--- src/rtl/dadda_mul_arbiter.sv ---
// dadda_mul_arbiter: round-robin front end that time-shares one external
// combinational multiplier among NREQ requesters. The winner's operands are
// registered, the product is captured one cycle later, and the result is
// returned on a single valid/ready response channel tagged with the winner's ID.
//
// state  | meaning
// -------+-------------------------------------------------------------
// S_IDLE | no operation in flight; any pending request may be granted
// S_EXEC | operands registered, multiplier settling; product captured
// S_RESP | product held on resp_*; a new grant may overlap the handshake
module dadda_mul_arbiter #(
  parameter int WIDTH = 4,
  parameter int NREQ  = 4,
  parameter int IDW   = $clog2(NREQ),
  parameter int CNTW  = 16
) (
  input  logic                  clk,
  input  logic                  rst,
  input  logic [NREQ-1:0]       req_valid,
  input  logic [NREQ*WIDTH-1:0] req_a,
  input  logic [NREQ*WIDTH-1:0] req_b,
  output logic [NREQ-1:0]       req_ready,
  output logic                  resp_valid,
  input  logic                  resp_ready,
  output logic [2*WIDTH-1:0]    resp_prod,
  output logic [IDW-1:0]        resp_id,
  output logic [WIDTH-1:0]      mul_in1,
  output logic [WIDTH-1:0]      mul_in2,
  input  logic [2*WIDTH-1:0]    mul_out,
  output logic                  busy,
  output logic [CNTW-1:0]       op_count
);

  typedef enum logic [1:0] {
    S_IDLE = 2'd0,
    S_EXEC = 2'd1,
    S_RESP = 2'd2
  } state_t;

  state_t               state_q;
  logic [IDW-1:0]       rr_ptr_q;
  logic [IDW-1:0]       id_q;
  logic [WIDTH-1:0]     op_a_q;
  logic [WIDTH-1:0]     op_b_q;
  logic [2*WIDTH-1:0]   prod_q;
  logic [CNTW-1:0]      cnt_q;

  logic [WIDTH-1:0]     a_arr [NREQ];
  logic [WIDTH-1:0]     b_arr [NREQ];
  logic [IDW-1:0]       cand;
  logic [IDW-1:0]       win_d;
  logic [IDW-1:0]       ptr_d;
  logic                 any_d;
  logic                 grant_cycle;
  logic                 grant_d;

  for (genvar g = 0; g < NREQ; g++) begin : g_unpack
    assign a_arr[g] = req_a[g*WIDTH +: WIDTH];
    assign b_arr[g] = req_b[g*WIDTH +: WIDTH];
  end

  // Round-robin scan: first valid requester at or after rr_ptr, wrapping.
  always_comb begin
    any_d = 1'b0;
    win_d = '0;
    cand  = '0;
    for (int i = 0; i < NREQ; i++) begin
      cand = IDW'((int'(rr_ptr_q) + i) % NREQ);
      if (!any_d && req_valid[cand]) begin
        any_d = 1'b1;
        win_d = cand;
      end
    end
  end

  // A grant may overlap the response handshake to sustain one product per two cycles.
  assign grant_cycle = (state_q == S_IDLE) || ((state_q == S_RESP) && resp_ready);
  assign grant_d     = grant_cycle && any_d;
  assign ptr_d       = (win_d == IDW'(NREQ - 1)) ? '0 : win_d + 1'b1;
  assign req_ready   = grant_d ? (NREQ'(1) << win_d) : '0;

  // Multiplier is fed only from registers, never straight from the request bus.
  assign mul_in1    = op_a_q;
  assign mul_in2    = op_b_q;
  assign resp_valid = (state_q == S_RESP);
  assign busy       = (state_q != S_IDLE);
  assign resp_prod  = prod_q;
  assign resp_id    = id_q;
  assign op_count   = cnt_q;

  // Sequencer: grant/load operands, capture product, hold response until taken.
  always_ff @(posedge clk) begin
    if (rst) begin
      state_q  <= S_IDLE;
      rr_ptr_q <= '0;
      id_q     <= '0;
      op_a_q   <= '0;
      op_b_q   <= '0;
      prod_q   <= '0;
      cnt_q    <= '0;
    end else begin
      unique case (state_q)
        S_IDLE: state_q <= S_IDLE;
        S_EXEC: begin
          prod_q  <= mul_out;
          state_q <= S_RESP;
        end
        S_RESP: begin
          if (resp_ready) begin
            cnt_q   <= cnt_q + 1'b1;
            state_q <= S_IDLE;
          end
        end
        default: state_q <= S_IDLE;
      endcase
      // A grant overrides the IDLE/RESP destination chosen above.
      if (grant_d) begin
        op_a_q   <= a_arr[win_d];
        op_b_q   <= b_arr[win_d];
        id_q     <= win_d;
        rr_ptr_q <= ptr_d;
        state_q  <= S_EXEC;
      end
    end
  end

endmodule

--- config.mk ---
export PLATFORM = asap7
export DESIGN_NAME = dadda_mul_arbiter
export DESIGN_NICKNAME = d
export VERILOG_FILES = /design/src/rtl/dadda_mul_arbiter.sv
export SDC_FILE = /design/constraint.sdc
export NUM_CORES = 1
export LEC_CHECK = 0
export BUFFER_PORTS_ARGS = -buffer_cell BUFx4_ASAP7_75t_R
export CAP_MARGIN = 10
export CORE_ASPECT_RATIO = 0.5
export CORE_UTILIZATION = 40
export CORNER = WC
export CTS_BUF_LIST = BUFx2_ASAP7_75t_R
export DETAILED_ROUTE_END_ITERATION = 8
export GPL_TIMING_DRIVEN = 0
export PLACE_DENSITY_LB_ADDON = 0.2
export SYNTH_ARGS = -nofsm -noshare
export SYNTH_HDL_FRONTEND = slang
export SYNTH_SLANG_ARGS = --single-unit
--- constraint.sdc ---
# times in ps, capacitances in fF
create_clock -name clk -period 878 [get_ports clk]
set_clock_uncertainty 20 [all_clocks]
set_input_delay 175.6 -clock clk [delete_from_list [all_inputs] [get_ports clk]]
set_output_delay 175.6 -clock clk [all_outputs]
set_load 2 [all_outputs]
==> flow_summary_export.csv, run 1 <==
group,metric,value,unit
routing,drcViolationCount,0,
clock_network,cts.htree.levels,2,
worst_hold_path,hold_class,"reg2reg",
clock_network,cts_tree,"built",
power,seq_power_share,45.0,%
routing,wl,626,µm
routing,drt_first_iter_violations,40,
power,p_sw_share,29.4,%
grt,grt_usage,7.21,%
setup_path,max_stage_delay,54,ps
setup_path,end_kind,"output port",
clock_network,cts_root_buf,"BUFx2",
floorplan,io-pin-count,87,
finish,fin_util,58.0,%
setup_path,worstPathMaxFanout,10,
yosys,netlist_instances,243,
setup_path,crit_chain,"BUFx4, AND2x2, AO21x1, AO221x1, BUFx2, BUFx2, AND3x1, BUFx4",
placement,io_buffers,85,
clock_network,cts_sinks,38,
worst_hold_path,min_to,"resp_id[1]",
placement,gp_congestion,0.514,
floorplan,start_util,42.6,%
sta,timing.final.max_slew_violations,0,
clock_network,postCtsSetupBuffers,0,
setup_path,cp-start-kind,"input pin",
worst_hold_path,min_path_cells,2,
finish,synthToLayoutAreaGrowth,36.1,%
floorplan,num_rows,21,
yosys,synthesis.area,29.0,µm²
sta,rsz0062_at_grt,"no",
setup_path,cpMaxStageDelayCell,"BUFx2",
setup_path,r2r_end,"op_count[15]",
run_status,status,"completed",
sta,fin_ws,180,ps
power,p_per_area,2660,mW/mm²
setup_path,ff2ff_setup_slack,372,ps
clock_network,clockBufferDepth,2,
routing,detail_route.wl_per_cell,1.66,µm
sta,max-slew-margin-rel,68.4,%
grt,grt_overflow_total,0,
grt,grt_pass1_vias,2433,
sta,max_freq,1430,MHz
sta,fin_crit_sh,79.5,%
finish,num-nets-final,382,
clock_network,cts_hold_buf,0,
clock_network,clk_pin_slew,50,ps
yosys,ys_ff_latch,38,
placement,hpwl,511,µm
setup_path,crit_required,682,ps
routing,ant_nets,0,
floorplan,die_height,8.02,µm
yosys,syn_nets,290,
setup_path,r2r_cells,6,
clock_network,clk_latency,79,ps
sta,worstMarginPinSlew,101,ps
setup_path,critPathKind,"in2out",
power,vdd_drop_max,0.929,mV
sta,finalHoldViolations,0,
power,p_switching,0.0000308,W
sta,min_period,698,ps
yosys,seq_area_frac_synth,38.3,%
sta,final.setup.tns,0,ps
finish,n_antenna_cell,0,
clock_network,cts_resized,0,
setup_path,r2r-start,"op_count[1]",
job,cap_violations,0,
floorplan,die_x,14.0,µm
sta,hold_ws,79.0,ps
finish,nFillCells,387,
power,leakagePower,574,nW
floorplan,dieArea,112,µm²
clock_network,cts_buffers,5,
worst_hold_path,hp-start,"resp_id[1]",
yosys,ys_types,24,
power,p_comb_share,36.7,%
placement,pre_cts_ws,179,ps
sta,setup_viol,0,
power,clkPwrFrac,18.2,%
floorplan,core,68.0,µm²
setup_path,arrival,503,ps
grt,grt_max_degree,12,
grt,grt_pass1_wl,1.07,mm
routing,first_pass_iters,3,
yosys,ys_warn_count,1,
finish,drive_gt1_share,49.7,%
power,p_int,0.0000734,W
yosys,syn_avg_cell_area,0.119,µm²
routing,vias_per_cell,6.21,
routing,vias,2347,
[per-stage QoR]
stage | cells | power (W) | cell area, µm²
floorplan | 243 | 0.0000741 | 29.0
global placement | 370 | 0.0000872 | 38.9
detailed placement | 370 | 0.0000877 | 38.9
CTS | 378 | 0.000105 | 39.4
global route | 378 | 0.000108 | 39.4
finish | 378 | 0.000105 | 39.4
[worst max-delay path by stage]
stage / cells after the start / from / end
after global routing: 8 / req_valid[0] / req_ready[0]
after CTS: 8 / req_valid[0] / req_ready[0]
after floorplan: 6 / req_valid[0] / req_ready[0]
after global placement: 8 / req_valid[0] / req_ready[2]
after detailed placement: 8 / req_valid[0] / req_ready[0]
final: 8 / req_valid[0] / req_ready[0]
[area by class of cell]
cell class	count	area (µm²)	area share, %
tap	42	1.22	3.11
clock inverter	2	0.117	0.296
buffer	18	1.31	3.33
inverter	42	1.84	4.66
timing repair buffer	85	8.68	22.0
multi-input combinational	145	14.7	37.4
clock buffer	6	0.437	1.11
sequential	38	11.1	28.1
[cells by family after synthesis]
logic type / synth area share [%]
XOR/XNOR: 3.42
buffers and inverters: 10.9
AO/OA/AOI/OAI: 22.9
flip-flops: 38.3
AND/OR/NAND/NOR: 24.6
[cells in the mapped netlist]
cell type	instances	area share, %
NAND2x1	14	4.2
AND2x2	24	7.3
AND2x4	1	0.50
OR4x1	2	0.70
AND4x1	1	0.35
OR5x1	3	1.2
OA21x2	4	1.4
AO222x2	7	4.2
XNOR2x2	4	2.2
AO221x1	2	1.0
XNOR2x1	2	1.2
BUFx2	18	4.5
OA211x2	10	4.0
AND3x1	17	5.1
OR3x1	7	2.1
OR3x2	1	0.35
NOR2x1	4	1.2
AOI21x1	2	0.81
OAI21x1	4	1.6
OR2x2	5	1.5
DFFHQNx1	38	38
AOI221x1	1	0.70
INVx1	42	6.3
AO21x1	30	9.1
[flip-flops by register name, summed over array words and instances (netlist names)]
| signal | count |
|---|---|
| state_q | 2 |
| rr_ptr_q | 2 |
| resp_prod | 8 |
| resp_id | 2 |
| mul_in1 | 4 |
| mul_in2 | 4 |
| op_count | 16 |
[power groups by stage]
stage / combinational, W / clock (W) / sequential, W
global placement: 0.0000383 / 0 / 0.0000489
CTS: 0.0000388 / 0.0000192 / 0.0000472
finish: 0.0000385 / 0.0000191 / 0.0000472
global route: 0.0000405 / 0.0000200 / 0.0000474
detailed placement: 0.0000387 / 0 / 0.0000489
floorplan: 0.0000254 / 0 / 0.0000487
[critical path, delay by kind of cell]
family / cells / cell delay (ps)
compound gates: 2 / 83
buf+inv: 4 / 175
simple gates: 2 / 67
[per-layer routing]
metal / vias up / wire [µm] / global-route usage (%)
M1: 986 / - / -
M2: 1155 / 247 / 16.0
M3: 163 / 251 / 12.2
M4: 43 / 91 / 5.06
M5: 0 / 36 / 2.61
M6: 0 / 0 / 0
M7: - / 0 / 0
[cell usage in the layout (no fill, tap or decap), types with 2 or more instances in the layout]
cell type / netlist / layout
INVx1: 42 / 42
OAI21x1: 4 / 4
AO222x2: 7 / 7
AO21x1: 30 / 30
OR3x1: 7 / 7
OR5x1: 3 / 3
AO221x1: 2 / 2
OA21x2: 4 / 4
XNOR2x1: 2 / 2
OA211x2: 10 / 10
DFFHQNx1: 38 / 38
BUFx2: 18 / 24
AND3x1: 17 / 17
NOR2x1: 4 / 4
NAND2x1: 14 / 14
AND2x2: 24 / 24
OR4x1: 2 / 2
XNOR2x2: 4 / 4
BUFx4: 0 / 85
INVx2: 0 / 2
AOI21x1: 2 / 2
OR2x2: 5 / 5
(Power assumes the default switching activity.)
==> run 2, diff against run 1 <==
--- a/config.mk
+++ b/config.mk
@@ -5,6 +5,7 @@
 export SDC_FILE = /design/constraint.sdc
 export NUM_CORES = 1
 export LEC_CHECK = 0
+export ABC_AREA = 1
 export BUFFER_PORTS_ARGS = -buffer_cell BUFx4_ASAP7_75t_R
 export CAP_MARGIN = 10
 export CORE_ASPECT_RATIO = 0.5
==> constraint.sdc (replaced) <==
# times in ps, capacitances in fF
create_clock -name clk -period 700 [get_ports clk]
set_clock_uncertainty 20 [all_clocks]
set_input_delay 140 -clock clk [delete_from_list [all_inputs] [get_ports clk]]
set_output_delay 140 -clock clk [all_outputs]
set_load 2 [all_outputs]
==> flow_summary_export.csv, run 2 <==
group,metric,value,unit
floorplan,io-pin-count,87,
job,cap_violations,0,
clock_network,cts_root_buf,"BUFx2",
placement,hpwl,691,µm
sta,setup_viol,3,
yosys,syn_nets,383,
yosys,ys_ff_latch,38,
clock_network,clk_latency,80,ps
sta,max-slew-margin-rel,45.5,%
yosys,synthFlopType,"DFFHQNx1",
worst_hold_path,hold_class,"reg2reg",
sta,max_freq,1420,MHz
sta,min_period,706,ps
floorplan,dieArea,146,µm²
yosys,ys_warn_count,1,
finish,fin_cells,507,
yosys,ys_top_cells_by_count,"NAND2x1 (52), INVx1 (51), DFFHQNx1 (38), NOR2x1 (32), OAI21x1 (28)",
clock_network,cts_hold_buf,0,
placement,place_inst,472,
placement,gp_congestion,0.554,
yosys,syn_avg_cell_area,0.119,µm²
placement,io_buffers,86,
setup_path,crit_required,540,ps
sta,fin_crit_sh,101,%
setup_path,cp-start-kind,"flop",
floorplan,core,95.1,µm²
clock_network,cts.htree.levels,2,
sta,finalHoldViolations,0,
finish,n_antenna_cell,0,
routing,drcViolationCount,0,
power,p_per_area,7690,mW/mm²
grt,grt_usage,7.53,%
routing,ant_nets,0,
placement,pre_cts_ws,-55.9,ps
yosys,yosysTopAreaCell,"DFFHQNx1",
grt,grt-busiest-layer,"M2",
grt,grt_overflow_total,0,
sta,final.setup.tns,-9.86,ps
finish,final_common_cell,"BUFx4",
yosys,synth-async-reset-ratio,0,%
yosys,synthesis.area,39.9,µm²
clock_network,cts_tree,"built",
clock_network,cts_buffers,5,
setup_path,critPathKind,"reg2out",
yosys,ys_types,31,
grt,grt_pass1_wl,1.41,mm
setup_path,worstPathMaxFanout,8,
power,vdd_drop_max,3.76,mV
grt,grt_pass1_vias,3093,
sta,worstMarginPinSlew,175,ps
yosys,synth_most_common_cell,"NAND2x1",
floorplan,die_height,9.06,µm
finish,drive_gt1_share,43.1,%
floorplan,die_x,16.1,µm
yosys,seq_area_frac_synth,27.8,%
routing,first_pass_iters,3,
routing,drt_first_iter_violations,50,
clock_network,cts_sinks,38,
finish,num-nets-final,504,
floorplan,num_rows,25,
clock_network,clk_pin_slew,55,ps
routing,detail_route.wl_per_cell,1.70,µm
grt,grt_use_m2,15.4,%
finish,largest_reg_flops,16,
run_status,violations,"setup timing",
setup_path,arrival,546,ps
routing,vias_per_cell,6.22,
grt,grtUsagem3,14.9,%
finish,synthToLayoutAreaGrowth,33.3,%
sta,timing.final.max_slew_violations,0,
sta,hold_ws,66.2,ps
routing,vias,3154,
yosys,synth_top_area_share,27.8,%
finish,layout_common_cells,"BUFx4 (82), INVx1 (48), NAND2x1 (47)",
floorplan,start_util,41.9,%
power,leakagePower,730,nW
run_status,status,"finished, violations left",
setup_path,end_kind,"output port",
yosys,netlist_instances,336,
sta,rsz0062_at_grt,"yes",
grt,grt_max_degree,16,
yosys,synth.top_cells.by_area,"DFFHQNx1 (28%), NAND2x1 (11%), OAI21x1 (8.2%)",
routing,wl,864,µm
grt,grtUsagem4,3.46,%
sta,fin_ws,-5.93,ps
clock_network,clockBufferDepth,2,
run 2: cell count changes after synthesis, sizes merged, moves of 8 or more:
cell,change
AND2,-11
AOI211,+8
INV,+13
NOR2,+32
AOI21,+23
OAI21,+24
NAND2,+43
AO21,-24
run 2: final timing paths:
kind                             startpoint           end  slack (ps)  cells past startpoint
worst min-delay path            op_count[8]   op_count[8]          66                      1
worst min register to register  op_count[8]   op_count[8]          66                      1
worst max register to register  rr_ptr_q[0]    mul_in1[3]         107                     14
worst max-delay path            rr_ptr_q[0]  req_ready[1]          -6                     13
run 2: cell families after synthesis:
logic type / synth area share, %
AND/OR/NAND/NOR: 32.7
AO/OA/AOI/OAI: 25.7
buffers and inverters: 12.5
flip-flops: 27.8
XOR/XNOR: 1.24
run 2: final cells by class:
| type | instances | area, µm² |
|---|---|---|
| flip-flops and latches | 38 | 11.1 |
| repair buffers | 117 | 11.4 |
| multi-input cells | 222 | 24.2 |
| fillers | 494 | 42.0 |
| inverters | 55 | 2.65 |
| plain buffers | 18 | 1.90 |
| clock buffers | 5 | 0.365 |
| well taps | 50 | 1.46 |
| clock inverters | 2 | 0.117 |
run 2: worst max-delay path, stage by stage (launching register included):
cell,delay [ps]
DFFHQNx1,90
BUFx12,51
BUFx12f,33
NOR2x2,19
OAI21x1,26
NAND2x2,32
BUFx3,36
OAI21x1,14
OAI21x1,34
BUFx12,45
NOR2x2,20
NAND2x2,23
INVx2,16
BUFx6f,26
run 2: repair_timing:
action                                 in CTS  in global routing
endpoints found under the hold margin       0                  0
pin swaps                                  11                 10
gates resized for setup                    23                  5
setup buffers                              24                  8
setup endpoints to repair                   4                  4
run 2: power breakdown:
group	internal [W]	switching (W)	total [W]
clock network	0.00000635	0.0000165	0.0000228
logic	0.000144	0.000167	0.000312
registers	0.0000694	0.00000478	0.0000742
run 2: per-layer routing:
layer	wire length, µm	part of all wire [%]
M4	82	9.5
M5	47	5.4
M6	0	0
M3	410	47
M7	0	0
M2	323	37
run 2: metrics by stage:
step	power [W]	cell area, µm²	utilization [%]
after floorplan	0.000302	39.9	-
after CTS	0.000414	53.1	55.8
after detailed placement	0.000353	50.1	52.7
final	0.000409	53.2	55.9
after global placement	0.000350	50.1	52.7
after global routing	0.000425	53.2	55.9
